This run uses the IHP SG13G2 PDK with a modified .lib file. The gates' delay, capacitance and power values were changed, so the results differ from those of the original IHP SG13G2. The other PDK files (.lef, .gds, wire RC) are unchanged.

--- src/rtl/load_store_unit.sv ---
// Byte/half/word load-store unit over a word-addressed memory; sub-word stores are read-modify-write.
// Latency: loads respond 1 cycle after acceptance (2 if split); busy stalls the core while a split
// access runs. MISALIGN_SPLIT_EN selects splitting (defined) or rejecting (undefined) spanning accesses.
module load_store_unit #(
   parameter int ADDRSIZE = 32,
   parameter int WORDSIZE = 32
) (
   input  logic                clk,
   input  logic                rst,
   input  logic                req_valid,
   input  logic                req_we,
   input  logic [1:0]          req_size,
   input  logic                req_unsigned,
   input  logic [ADDRSIZE-1:0] req_addr,
   input  logic [WORDSIZE-1:0] req_wdata,
   output logic                busy,
   output logic                resp_valid,
   output logic [WORDSIZE-1:0] resp_rdata,
   output logic                misalign_err,
   output logic                mem_wren,
   output logic                mem_rden,
   output logic [ADDRSIZE-1:0] mem_addr,
   output logic [WORDSIZE-1:0] mem_d,
   input  logic [WORDSIZE-1:0] mem_q
);
   localparam int WIDX = ADDRSIZE - 2;

   function automatic logic [WORDSIZE-1:0] merge_lanes(input logic [WORDSIZE-1:0] old_word,
                                                       input logic [WORDSIZE-1:0] new_word,
                                                       input logic [3:0]          lanes);
      logic [WORDSIZE-1:0] res;
      res = old_word;
      for (int k = 0; k < 4; k++) begin
         if (lanes[k]) res[8*k +: 8] = new_word[8*k +: 8];
      end
      return res;
   endfunction

   function automatic logic [WORDSIZE-1:0] extend(input logic [WORDSIZE-1:0] raw,
                                                  input logic [1:0]          size,
                                                  input logic                uns);
      case (size)
         2'b00:   return {{(WORDSIZE-8){~uns & raw[7]}}, raw[7:0]};
         2'b01:   return {{(WORDSIZE-16){~uns & raw[15]}}, raw[15:0]};
         default: return raw;
      endcase
   endfunction

   logic [1:0]          req_off;
   logic [3:0]          size_mask;
   logic                req_span;
   logic [3:0]          lo_mask;
   logic [WORDSIZE-1:0] lo_wdata;
   logic [WORDSIZE-1:0] idle_raw;
   logic [ADDRSIZE-1:0] word_a;
   logic                load_done;
   logic [WORDSIZE-1:0] load_data;

   assign req_off = req_addr[1:0];

   always_comb begin
      case (req_size)
         2'b00: begin
            size_mask = 4'b0001;
            req_span  = 1'b0;
         end
         2'b01: begin
            size_mask = 4'b0011;
            req_span  = (req_off == 2'd3);
         end
         default: begin
            size_mask = 4'b1111;
            req_span  = (req_off != 2'd0);
         end
      endcase
   end

   // Low-word lanes: truncation drops whatever overflows into the next word.
   assign lo_mask  = size_mask << req_off;
   assign lo_wdata = req_wdata << {req_off, 3'b000};
   assign idle_raw = mem_q >> {req_off, 3'b000};
   assign word_a   = {2'b00, req_addr[ADDRSIZE-1:2]};

`ifdef MISALIGN_SPLIT_EN
   typedef enum logic {IDLE, SPLIT} state_t;

   typedef struct packed {
      logic                we;
      logic [1:0]          size;
      logic                uns;
      logic [1:0]          off;
      logic [3:0]          hi_mask;
      logic [WORDSIZE-1:0] hi_wdata;
      logic [ADDRSIZE-1:0] addr;
      logic [WORDSIZE-1:0] lo_word;
   } split_t;

   state_t                state, state_nxt;
   split_t                lat;
   logic [WIDX-1:0]       word_next;
   logic [3:0]            hi_mask;
   logic [WORDSIZE-1:0]   hi_wdata;
   logic [2*WORDSIZE-1:0] split_cat;
   logic [WORDSIZE-1:0]   split_raw;

   assign word_next = req_addr[ADDRSIZE-1:2] + WIDX'(1);
   // Shift by 4 lanes (off=0) empties the high part, so non-spanning requests latch nothing.
   assign hi_mask   = size_mask >> (3'd4 - {1'b0, req_off});
   assign hi_wdata  = req_wdata >> (6'd32 - {1'b0, req_off, 3'b000});
   assign split_cat = {mem_q, lat.lo_word};
   assign split_raw = WORDSIZE'(split_cat >> {lat.off, 3'b000});

   always_ff @(posedge clk or posedge rst) begin
      if (rst) state <= IDLE;
      else     state <= state_nxt;
   end

   always_comb begin
      state_nxt = state;
      case (state)
         IDLE:    if (req_valid && req_span) state_nxt = SPLIT;
         SPLIT:   state_nxt = IDLE;
         default: state_nxt = IDLE;
      endcase
   end

   always_ff @(posedge clk or posedge rst) begin
      if (rst) begin
         lat <= '0;
      end else if (state == IDLE && req_valid && req_span) begin
         lat.we       <= req_we;
         lat.size     <= req_size;
         lat.uns      <= req_unsigned;
         lat.off      <= req_off;
         lat.hi_mask  <= hi_mask;
         lat.hi_wdata <= hi_wdata;
         lat.addr     <= {2'b00, word_next};
         lat.lo_word  <= mem_q;
      end
   end

   always_comb begin
      busy      = 1'b0;
      mem_rden  = 1'b0;
      mem_wren  = 1'b0;
      mem_addr  = '0;
      mem_d     = '0;
      load_done = 1'b0;
      load_data = '0;
      if (state == SPLIT) begin
         busy     = 1'b1;
         mem_rden = 1'b1;
         mem_addr = lat.addr;
         if (lat.we) begin
            mem_wren = 1'b1;
            mem_d    = merge_lanes(mem_q, lat.hi_wdata, lat.hi_mask);
         end else begin
            load_done = 1'b1;
            load_data = extend(split_raw, lat.size, lat.uns);
         end
      end else if (req_valid) begin
         busy     = req_span;
         mem_rden = 1'b1;
         mem_addr = word_a;
         if (req_we) begin
            mem_wren = 1'b1;
            mem_d    = merge_lanes(mem_q, lo_wdata, lo_mask);
         end else if (!req_span) begin
            load_done = 1'b1;
            load_data = extend(idle_raw, req_size, req_unsigned);
         end
      end
   end

   assign misalign_err = 1'b0;
`else
   logic err_set;

   // Rejected loads still respond, with zero data.
   always_comb begin
      mem_rden  = 1'b0;
      mem_wren  = 1'b0;
      mem_addr  = '0;
      mem_d     = '0;
      load_done = 1'b0;
      load_data = '0;
      err_set   = 1'b0;
      if (req_valid) begin
         if (req_span) begin
            err_set   = 1'b1;
            load_done = ~req_we;
         end else begin
            mem_rden = 1'b1;
            mem_addr = word_a;
            if (req_we) begin
               mem_wren = 1'b1;
               mem_d    = merge_lanes(mem_q, lo_wdata, lo_mask);
            end else begin
               load_done = 1'b1;
               load_data = extend(idle_raw, req_size, req_unsigned);
            end
         end
      end
   end

   always_ff @(posedge clk or posedge rst) begin
      if (rst) misalign_err <= 1'b0;
      else     misalign_err <= err_set;
   end

   assign busy = 1'b0;
`endif

   always_ff @(posedge clk or posedge rst) begin
      if (rst) begin
         resp_valid <= 1'b0;
         resp_rdata <= '0;
      end else begin
         resp_valid <= load_done;
         if (load_done) resp_rdata <= load_data;
      end
   end
endmodule
--- config.mk ---
export PLATFORM = ihp-sg13g2
export DESIGN_NAME = load_store_unit
export DESIGN_NICKNAME = d
export VERILOG_FILES = /design/src/rtl/load_store_unit.sv
export SDC_FILE = /design/constraint.sdc
export NUM_CORES = 1
export LEC_CHECK = 0
export ABC_AREA = 1
export BUFFER_PORTS_ARGS = -buffer_cell sg13g2_buf_4
export CORE_MARGIN = 35
export CORE_UTILIZATION = 44
export CTS_CLUSTER_DIAMETER = 60
export DETAILED_ROUTE_END_ITERATION = 10
export LIB_FILES = /design/modified/sg13g2_stdcell_typ_1p20V_25C.lib
export PLACE_DENSITY = 0.87
export SYNTH_ARGS = -nofsm -noshare
export SYNTH_HDL_FRONTEND = slang
export SYNTH_SLANG_ARGS = --single-unit
--- constraint.sdc ---
create_clock -name clk -period 1.3 [get_ports clk]
set_input_delay 0.26 -clock clk [delete_from_list [all_inputs] [get_ports clk]]
set_output_delay 0.26 -clock clk [all_outputs]
set_load 0.03 [all_outputs]
--- ihp-sg13g2_excerpts/config.mk ---
# From ihp-sg13g2/config.mk (excerpt)
# A value set with ?= is a default, which the design's own settings replace.
export DONT_USE_CELLS += \
sg13g2_lgcp_1 \
sg13g2_sighold \
sg13g2_slgcp_1 \
sg13g2_dfrbp_2
export MIN_ROUTING_LAYER    ?= Metal2
export MAX_ROUTING_LAYER    ?= Metal5
--- ihp-sg13g2_excerpts/tech.lef ---
# From ihp-sg13g2/lef/sg13g2_tech.lef (excerpt)
LAYER Metal1
  TYPE ROUTING ;
  DIRECTION HORIZONTAL ;
  PITCH 0.42 ;
  WIDTH 0.16 ;
END Metal1
LAYER Metal2
  TYPE ROUTING ;
  DIRECTION VERTICAL ;
  PITCH 0.48 ;
  WIDTH 0.20 ;
END Metal2
LAYER Metal3
  TYPE ROUTING ;
  DIRECTION HORIZONTAL ;
  PITCH 0.42 ;
  WIDTH 0.20 ;
END Metal3
LAYER Metal4
  TYPE ROUTING ;
  DIRECTION VERTICAL ;
  PITCH 0.48 ;
  WIDTH 0.20 ;
END Metal4
LAYER Metal5
  TYPE ROUTING ;
  DIRECTION HORIZONTAL ;
  PITCH 0.42 ;
  WIDTH 0.20 ;
END Metal5
# From ihp-sg13g2/lef/sg13g2_stdcell.lef (excerpt)
SITE CoreSite
  CLASS CORE ;
  SIZE 0.48 BY 3.78 ;
END CoreSite
--- ihp-sg13g2_excerpts/setRC.tcl ---
# From ihp-sg13g2/setRC.tcl (excerpt)
# kohm/um and pF/um, for estimates until the routed wires are extracted.
set_layer_rc -layer Metal2 -resistance 2.53519E-03 -capacitance 1.69121E-04
set_layer_rc -layer Metal3 -resistance 1.54329E-03 -capacitance 1.82832E-04
set_layer_rc -layer Metal4 -resistance 6.31424E-04 -capacitance 1.66454E-04
set_layer_rc -layer Metal5 -resistance 6.84051E-04 -capacitance 8.57431E-05
set_wire_rc -signal -resistance 2.07259E-03 -capacitance 1.73072E-04
set_wire_rc -clock -resistance 2.48603E-03 -capacitance 1.44812E-04
--- ihp-sg13g2_excerpts/modified/cells.lib ---
/* Modified .lib (not the original IHP SG13G2 values) */
/* Excerpt of the modified library that the flow read. Cells: for some kinds of gate, the type with
   the most total area after synthesis. It also covers part of the worst setup path after layout.
   Delay tables are given for some arcs of that path, cut to the rows and columns near its slews and
   loads. Where several tables fit an arc's edges, the slowest sets its delay; tables that set no
   delay on this path are left out. Further tables are examples, with their first few index points
   only. Other cells, attributes and tables are omitted. */
/* /design/modified/sg13g2_stdcell_typ_1p20V_25C.lib (modified) */
library (sg13g2_stdcell_typ_1p20V_25C) {
  delay_model : table_lookup;
  capacitive_load_unit (1,pf);
  leakage_power_unit : "1pW";
  time_unit : "1ns";
  voltage_unit : "1V";
  input_threshold_pct_fall : 50;
  input_threshold_pct_rise : 50;
  nom_voltage : 1.2;
  output_threshold_pct_fall : 50;
  output_threshold_pct_rise : 50;
  slew_lower_threshold_pct_fall : 20;
  slew_lower_threshold_pct_rise : 20;
  slew_upper_threshold_pct_fall : 80;
  slew_upper_threshold_pct_rise : 80;
  power_lut_template (POWER_7x7ds1) {
    variable_1 : input_transition_time;
    variable_2 : total_output_net_capacitance;
  }
  lu_table_template (TIMING_DELAY_7x7ds1) {
    variable_1 : input_net_transition;
    variable_2 : total_output_net_capacitance;
  }
  power_lut_template (passive_POWER_7x1ds1) {
    variable_1 : input_transition_time;
  }
  cell (sg13g2_a21oi_1) {
    area : 9.072;
    cell_leakage_power : 64.1071;
    pin (Y) {
      direction : "output";
      function : "!((A1*A2)+B1)";
      timing () {
        related_pin : "A1";
        timing_sense : negative_unate;
        timing_type : combinational;
        cell_rise (TIMING_DELAY_7x7ds1) {
          index_1 ("0.0186, 0.0966, 0.174");
          index_2 ("0.001, 0.0234");
          values ( \
            "0.073649, 0.280564", \
            "0.114057, 0.331524", \
            "0.136176, 0.37437" \
          );
        }
      }
    }
    pin (A1) {
      direction : "input";
      capacitance : 0.00286322;
    }
    pin (A2) {
      direction : "input";
      capacitance : 0.00289702;
    }
    pin (B1) {
      direction : "input";
      capacitance : 0.00273438;
    }
  }
  cell (sg13g2_buf_1) {
    area : 7.2576;
    cell_leakage_power : 67.2934;
    pin (X) {
      direction : "output";
      function : "A";
    }
    pin (A) {
      direction : "input";
      capacitance : 0.00174281;
    }
  }
  cell (sg13g2_buf_16) {
    area : 45.36;
    pin (X) {
      direction : "output";
      function : "A";
      timing () {
        related_pin : "A";
        timing_sense : positive_unate;
        timing_type : combinational;
        cell_fall (TIMING_DELAY_7x7ds1) {
          index_1 ("0.0186, 0.0966, 0.174");
          index_2 ("0.001, 0.3744");
          values ( \
            "0.066279, 0.136038", \
            "0.105165, 0.176282", \
            "0.130983, 0.204245" \
          );
        }
      }
    }
    pin (A) {
      direction : "input";
      capacitance : 0.0131284;
    }
  }
  cell (sg13g2_buf_8) {
    area : 23.5872;
    pin (X) {
      direction : "output";
      function : "A";
      timing () {
        related_pin : "A";
        timing_sense : positive_unate;
        timing_type : combinational;
        cell_rise (TIMING_DELAY_7x7ds1) {
          index_1 ("0.0186, 0.0966");
          index_2 ("0.001, 0.1872");
          values ( \
            "0.0586639, 0.135147", \
            "0.0983624, 0.17608" \
          );
        }
      }
    }
    pin (A) {
      direction : "input";
      capacitance : 0.00659565;
    }
  }
  cell (sg13g2_dfrbpq_1) {
    area : 48.9888;
    cell_leakage_power : 229.732;
    pin (Q) {
      direction : "output";
      function : "IQ";
      timing () {
        related_pin : "CLK";
        timing_sense : non_unate;
        timing_type : rising_edge;
        cell_rise (TIMING_DELAY_7x7ds1) {
          index_1 ("0.0186, 0.0966, 0.174");
          index_2 ("0.001, 0.0234, 0.039");
          values ( \
            "0.157875, 0.223772, 0.267521", \
            "0.195822, 0.262299, 0.306165", \
            "0.221748, 0.288102, 0.331958" \
          );
        }
      }
    }
    pin (CLK) {
      direction : "input";
      capacitance : 0.00279738;
      internal_power () {
        rise_power (passive_POWER_7x1ds1) {
          index_1 ("0.0186, 0.0966, 0.174");
          values ( \
            "0.00961072, 0.00927463, 0.0092976" \
          );
        }
      }
    }
    pin (D) {
      direction : "input";
      capacitance : 0.00143382;
    }
    pin (RESET_B) {
      direction : "input";
      capacitance : 0.00513753;
    }
    ff (IQ,IQN) {
      clear : "RESET_B'";
      clocked_on : "CLK";
      next_state : "D";
    }
  }
  cell (sg13g2_inv_1) {
    area : 5.4432;
    cell_leakage_power : 42.2121;
    pin (Y) {
      direction : "output";
      function : "!(A)";
    }
    pin (A) {
      direction : "input";
      capacitance : 0.00283878;
    }
  }
  cell (sg13g2_inv_4) {
    area : 10.8864;
    pin (Y) {
      direction : "output";
      function : "!(A)";
      timing () {
        related_pin : "A";
        timing_sense : negative_unate;
        timing_type : combinational;
        cell_rise (TIMING_DELAY_7x7ds1) {
          index_1 ("0.0186, 0.0966, 0.174, 0.3294");
          index_2 ("0.001, 0.0936");
          values ( \
            "0.020052, 0.101292", \
            "0.0372792, 0.152189", \
            "0.0455651, 0.192408", \
            "0.0551454, 0.254632" \
          );
        }
      }
    }
    pin (A) {
      direction : "input";
      capacitance : 0.0111089;
    }
  }
  cell (sg13g2_nand2_1) {
    area : 7.2576;
    cell_leakage_power : 37.373;
    pin (Y) {
      direction : "output";
      function : "!(A*B)";
    }
    pin (A) {
      direction : "input";
      capacitance : 0.00253962;
    }
    pin (B) {
      direction : "input";
      capacitance : 0.00262075;
    }
  }
  cell (sg13g2_nand2_2) {
    area : 10.8864;
    pin (Y) {
      direction : "output";
      function : "!(A*B)";
      timing () {
        related_pin : "A";
        timing_sense : negative_unate;
        timing_type : combinational;
        cell_fall (TIMING_DELAY_7x7ds1) {
          index_1 ("0.0186, 0.0966");
          index_2 ("0.001, 0.0468");
          values ( \
            "0.0366419, 0.169603", \
            "0.0642367, 0.224248" \
          );
        }
      }
    }
    pin (A) {
      direction : "input";
      capacitance : 0.00492063;
    }
    pin (B) {
      direction : "input";
      capacitance : 0.00502755;
    }
  }
  cell (sg13g2_nor2_1) {
    area : 7.2576;
    cell_leakage_power : 42.291;
    pin (Y) {
      direction : "output";
      function : "!(A+B)";
      internal_power () {
        related_pin : "B";
        rise_power (POWER_7x7ds1) {
          index_1 ("0.0186, 0.0966");
          index_2 ("0.001, 0.0234, 0.039");
          values ( \
            "0.00180351, 0.00214083, 0.00214286", \
            "0.00173615, 0.00193633, 0.001965" \
          );
        }
      }
    }
    pin (A) {
      direction : "input";
      capacitance : 0.00234132;
    }
    pin (B) {
      direction : "input";
      capacitance : 0.00224768;
    }
  }
  cell (sg13g2_nor2b_2) {
    area : 12.7008;
    pin (Y) {
      direction : "output";
      function : "!(A+!B_N)";
      timing () {
        related_pin : "A";
        timing_sense : negative_unate;
        timing_type : combinational;
        cell_rise (TIMING_DELAY_7x7ds1) {
          index_1 ("0.0966, 0.174");
          index_2 ("0.001, 0.0468");
          values ( \
            "0.0569489, 0.22449", \
            "0.0684906, 0.261762" \
          );
        }
      }
    }
    pin (A) {
      direction : "input";
      capacitance : 0.00436717;
    }
    pin (B_N) {
      direction : "input";
      capacitance : 0.00206396;
    }
  }
  cell (sg13g2_o21ai_1) {
    area : 9.072;
    cell_leakage_power : 92.4472;
    pin (Y) {
      direction : "output";
      function : "!((A1+A2)*B1)";
      timing () {
        related_pin : "B1";
        timing_sense : negative_unate;
        timing_type : combinational;
        when : "(!A1 * A2)";
        cell_fall (TIMING_DELAY_7x7ds1) {
          index_1 ("0.0186, 0.0966, 0.174");
          index_2 ("0.001, 0.0234");
          values ( \
            "0.0454934, 0.186877", \
            "0.0764649, 0.245708", \
            "0.0929112, 0.296" \
          );
        }
      }
      internal_power () {
        related_pin : "B1";
        rise_power (POWER_7x7ds1) {
          index_1 ("0.0186, 0.0966, 0.174");
          index_2 ("0.001, 0.0234");
          values ( \
            "0.00195054, 0.00254204", \
            "0.0017739, 0.00227019", \
            "0.00194467, 0.00210359" \
          );
        }
      }
    }
    pin (A1) {
      direction : "input";
      capacitance : 0.0023938;
    }
    pin (A2) {
      direction : "input";
      capacitance : 0.00237183;
    }
    pin (B1) {
      direction : "input";
      capacitance : 0.00227884;
    }
  }
  cell (sg13g2_tielo) {
    area : 7.2576;
    cell_leakage_power : 25.4531;
    pin (L_LO) {
      direction : "output";
      function : "0";
    }
  }
}
The following results are with the modified .lib, not the original.
* Word-level counts from Yosys, hierarchy flattened
Cells that the tools add are included.
** Operators by class
- Equal/unequal tests :: 2
- Shift-type cells :: 3
- Mux-type cells :: 25
- Bitwise logic cells :: 4
- Reductions and logical operators :: 2
** Operator list (number)
- $mux 32 :: 6
- $pmux 32 s2 :: 1
- $mux 30 :: 2
- $mux 8 :: 4
- $shl 32x5->32 :: 1
- $shr 32x5->32 :: 1
- $mux 1 :: 10
- $pmux 4 s2 :: 1
- $shl 4x2->4 :: 1
- $and 1x1->1 :: 2
- $eq 2x1->1 const B :: 1
- $eq 2x2->1 const B :: 1
- $logic_not 2->1 :: 1
- $not 1->1 :: 2
- $pmux 1 s2 :: 1
- $reduce_bool 2->1 :: 1
** Storage, ports and cells
- Flip-flop bits (word level) :: 34
- Input bits :: 103
- Output and inout bits :: 101

* Depth between registers and ports, before layout
- Word-level depth :: 7
- Depth in mapped cells :: 12

* Worst setup path before layout
Ideal clock, no wire load.
- Kind :: input-to-output
- Start point :: input port req_addr[1]
- End point :: output port mem_d[24]
- Arrival time :: 1.377 ns
- Required time :: 1.040 ns
- Path slack :: -0.337 ns
- Stages :: 10
- Buffers on the path :: 1
- Cells stage by stage :: buf_4 -> nor2_1 -> nor2b_1 -> nor2_2 -> nand2_2 -> inv_2 -> nand2_2 -> inv_2 -> o21ai_1 -> nor2b_1
** Between the ends
- Cells in the longest elaborated chain, start to end :: 5
** RTL lines
- from (decl) :: RTL line 14 : input logic [ADDRSIZE-1:0] req_addr,
- $shl 32x5->32 / $shl 4x2->4 (equally long branches) :: RTL line 80, 79
- $mux 8 :: RTL line 34 : if (lanes[k]) res[8*k +: 8] = new_word[8*k +: 8];
- $mux 32 :: RTL line 195 : if (req_we) begin
- $mux 32 (*) :: RTL line 189 : if (req_span) begin
- $mux 32 (*) :: RTL line 188 : if (req_valid) begin
- to (decl) :: RTL line 23 : output logic [WORDSIZE-1:0] mem_d,
Mark *: on every way between the ends. The rest lies on a longest branch, timed or not.

* Worst setup path in the final report
- Start point :: input port req_addr[0]
- End point :: output port mem_d[27]
Same word-level chain as after synthesis.

* The excerpt's cells in the synthesized netlist
** Cells by type
- dfrbpq_1 :: number 34, area 1665.6 sq um
- nor2_1 :: number 163, area 1183.0 sq um
- o21ai_1 :: number 40, area 362.9 sq um
- nand2_1 :: number 49, area 355.6 sq um
- a21oi_1 :: number 39, area 353.8 sq um
- inv_1 :: number 60, area 326.6 sq um
- buf_1 :: number 34, area 246.8 sq um
- buf_8 :: number 1, area 23.6 sq um
- nand2_2 :: number 2, area 21.8 sq um
- inv_4 :: number 1, area 10.9 sq um
- tielo :: number 1, area 7.3 sq um
- other types (9) :: number 167, area 1534.7 sq um
- total :: number 591, area 6092.5 sq um

* Cell delays on the worst setup path of the routed design
Loads are pin plus wire capacitance. Wire resistance can move a delay away from a plain table lookup.
** Start of the path
- Kind :: input-to-output
- Input arrival :: 0.2600 ns
** Arcs
- buf_16 :: arc A -> X, transitions fall -> fall, wire delay to the input 0.0005 ns, input transition 0.0010 ns, load capacitance 0.0632 pF, cell delay 0.0683 ns, output arrival 0.3288 ns
- nor2_2 :: arc B -> Y, transitions fall -> rise, wire delay to the input 0.0026 ns, input transition 0.0280 ns, load capacitance 0.0104 pF, cell delay 0.0698 ns, output arrival 0.4012 ns
- nor2b_2 :: arc A -> Y, transitions rise -> fall, wire delay to the input 0.0001 ns, input transition 0.0663 ns, load capacitance 0.0143 pF, cell delay 0.0586 ns, output arrival 0.4600 ns
- nor2_2 :: arc A -> Y, transitions fall -> rise, wire delay to the input 0.0004 ns, input transition 0.0427 ns, load capacitance 0.0176 pF, cell delay 0.1085 ns, output arrival 0.5689 ns
- nand2_2 :: arc B -> Y, transitions rise -> fall, wire delay to the input 0.0002 ns, input transition 0.0985 ns, load capacitance 0.0180 pF, cell delay 0.1314 ns, output arrival 0.7004 ns
- inv_4 :: arc A -> Y, transitions fall -> rise, wire delay to the input 0.0003 ns, input transition 0.0920 ns, load capacitance 0.0132 pF, cell delay 0.0511 ns, output arrival 0.7519 ns
- nand2_2 :: arc A -> Y, transitions rise -> fall, wire delay to the input 0.0002 ns, input transition 0.0398 ns, load capacitance 0.0252 pF, cell delay 0.1179 ns, output arrival 0.8701 ns
- inv_4 :: arc A -> Y, transitions fall -> rise, wire delay to the input 0.0007 ns, input transition 0.1144 ns, load capacitance 0.0376 pF, cell delay 0.0871 ns, output arrival 0.9580 ns
- buf_8 :: arc A -> X, transitions rise -> rise, wire delay to the input 0.0002 ns, input transition 0.0722 ns, load capacitance 0.0145 pF, cell delay 0.0916 ns, output arrival 1.0497 ns
- o21ai_1 :: arc B1 -> Y, transitions rise -> fall, wire delay to the input 0.0001 ns, input transition 0.0244 ns, load capacitance 0.0099 pF, cell delay 0.1047 ns, output arrival 1.1545 ns
- nor2b_2 :: arc A -> Y, transitions fall -> rise, wire delay to the input 0.0002 ns, input transition 0.1127 ns, load capacitance 0.0118 pF, cell delay 0.1001 ns, output arrival 1.2548 ns
- buf_8 :: arc A -> X, transitions rise -> rise, wire delay to the input 0.0002 ns, input transition 0.0868 ns, load capacitance 0.0350 pF, cell delay 0.1072 ns, output arrival 1.3622 ns
** End of the path
- Arrival time :: 1.3630 ns
- Required time :: 1.0400 ns
- Path slack :: -0.3230 ns

The following results are with the modified .lib, not the original.
==> impl_metrics.ini <==
[place]
port_buffers = 200
place_congestion = 0.648
dp_hpwl_mm = 21.7

[worst_setup_path]
r2r_setup_slack_ns = 0.67
critical-path-top-delay-family = simple AND/OR/NAND/NOR gates
critPathMaxStageDelay_ns = 0.13
crit_fanout = 6
crit_chain = buf_16 > nor2_2 > nor2b_2 > nor2_2 > nand2_2 > inv_4 > nand2_2 > inv_4 > buf_8 > o21ai_1 > nor2b_2 > buf_8
required_ns = 1.04
worstRegToRegCells = 3
worstPathArrival_ns = 1.36
start_kind = input port
r2r-end = resp_rdata[13]
path_buf_inv = 5
critPathCaptureType = primary output
reg2reg_from = resp_rdata[13]
crit_type = in -> out
slowest_stage = nand2_2

[routing]
totalWireLength_mm = 32.0
first_pass_iters = 5
vias = 5729
dr_wl_metal3_mm = 13.1
drt-metal2-wl_mm = 14.9
route.detailed.drc = 0
drt_iter0_markers = 549
ant_nets = 0
wire_per_inst_um = 35.4
wl_metal4_mm = 3.93
viasPerCell = 6.34

[global_route]
grt-ovfl-total = 0
grt_max_degree = 9
antenna_found_initial = 0
grt_pass1_vias = 4989
grt_util_all_layers_pct = 10.4
grt_pass1_wl_mm = 41.3

[floorplanning]
fp.coreArea_sq_um = 13300
ios = 204
fp-row-count = 30
die_y_um = 188
die_w_um = 188
tap_cells = 0
die_area_sq_um = 35200
initial_core_util_pct = 45.7

[clocking]
cts_sinks = 34
cts-buffers-inserted = 9
h-tree-depth = 3
cts_tree = done
clk_path_buf_depth = 2
root_buffer = buf_4
path_clk_slew_ns = 0.05
cts_hold_buf = 0
clock_latency_ns = 0.22

[synthesis]
synth-seq-cells = 34
synth_top_area_share_pct = 27.3
synthesis.area_sq_um = 6090
synthTopCellsByCount = nor2_1, nor2b_1, inv_1
synth.largest_area_cell = dfrbpq_1
synthTopCellsByArea = dfrbpq_1, nor2_1, nor2b_1
synthMostInstantiatedCell = nor2_1
synthFlopType = dfrbpq_1
syn_inst = 591
ys_seq_area_share_pct = 27.3
yosys_warnings = 1
avgSynthCellArea_sq_um = 10.3
synthDistinctLibCells = 20

[timing]
drv_fanout = 0
relSlewSlack_pct = 88.5
period_share_pct = 125
fmax_ghz = 0.616
hold_viol_final = 0
min_period_ns = 1.62
setup_viol = 84
fin_ws_ns = -0.323
skew_ns = 0
worst_pin_slew_ns = 0.289
maxSlewViolCount = 0
grt_setup_unrepaired = true

[pwr]
finalPower_uw = 3450
power_density_nw_per_um2 = 295
peakVddDrop_uv = 4020
p_leak_uw = 0.148

[cells_and_area]
fin_nets = 1002
final_layout_size_suffix_gt1_share_pct = 42.6
post-route-util_pct = 87.6
multi_input_area_sq_um = 4120
num_antenna_cells = 0
fillerInstances = 405
seqCellArea_sq_um = 1670
area_growth_pct = 91.7

[run]
drv_cap = 0

[outcome]
violations = negative setup slack
outcome = complete, but fails checks

[hold_path]
min_to = misalign_err
hp-start = req_valid
hold-path-cell-count = 3
holdCritPathClass = in -> reg
## power breakdown
part           switching (uW)  total (uW)  internal [uW]
clock network             258         593            335
logic                     779        1450            673
registers                47.1        1410           1360
## state kept, by name (all words and copies together) (netlist names)
signal,count
misalign_err,1
resp_rdata,32
resp_valid,1
## layer usage
| metal | up-vias | GRT usage (%) | part of all wire (%) |
|---|---|---|---|
| Metal1 | 2486 | - | - |
| Metal2 | 2661 | 26.3 | 47 |
| Metal3 | 576 | 15.8 | 41 |
| Metal4 | 6 | 0.851 | 12 |
| Metal5 | - | 0 | 0.075 |
## kinds of logic after synthesis
| kind of cell | share of synthesized area [%] |
|---|---|
| other | 0.119 |
| DFF | 27.3 |
| and+or+nand+nor | 47.1 |
| AOI/OAI and AO/OA | 13.4 |
| buffers and inverters | 12.0 |
## worst register-to-register path: cells and delay by family, from the launching register on
kind                   cells  stage delay, ns
buffers and inverters      1            0.09
flip-flops                 1            0.22
AND/OR/NAND/NOR            2            0.20
## layout by cell type, fill, tap and decap left out, drive strengths merged
cell type	netlist	layout
inv	66	66
a21oi	40	40
dfrbpq	34	34
o21ai	40	40
nor2b	82	82
nor3	52	52
nand2	51	51
a22oi	8	8
nor2	165	165
nand3	8	8
buf	44	354
tielo	1	3
## worst max-delay path by stage
stage / from / end / slack, ns / cells past startpoint
finish: req_addr[0] / mem_d[27] / -0.32 / 12
global route: req_addr[0] / mem_d[27] / -0.37 / 12
CTS: req_size[0] / mem_d[9] / -0.16 / 10
detailed placement: req_addr[0] / resp_rdata[10] / -0.28 / 12
global placement: req_addr[0] / mem_addr[2] / -0.23 / 10
floorplan: req_addr[1] / mem_d[24] / -0.13 / 10
## cell type report
class	instances	share of cell area, %
Timing Repair Buffer	339	45.0
Sequential cell	34	14.3
Clock buffer	15	1.86
Tie cell	3	0.186
Inverter	66	3.46
Multi-Input combinational cell	446	35.3
## per-stage QoR
stage               hold WS (ns)  cell area (sq um)  TNS (ns)  worst slack (ns)  std cells
floorplan                  0.362               6290     -3.37            -0.132        593
global placement           0.321               9610    -13.09            -0.233        860
detailed placement         0.323               9610    -16.25            -0.285        860
CTS                        0.220              11400     -4.87            -0.162        899
global route               0.258              11700    -17.30            -0.368        903
finish                     0.274              11700    -13.57            -0.323        903
## what timing repair did
action | CTS | global route
gates resized for setup | 189 | 49
endpoints found under the setup margin | 65 | 96
setup buffers | 26 | 14
pin swaps | 29 | 15
No activity file was read; power rests on OpenSTA's default activity.
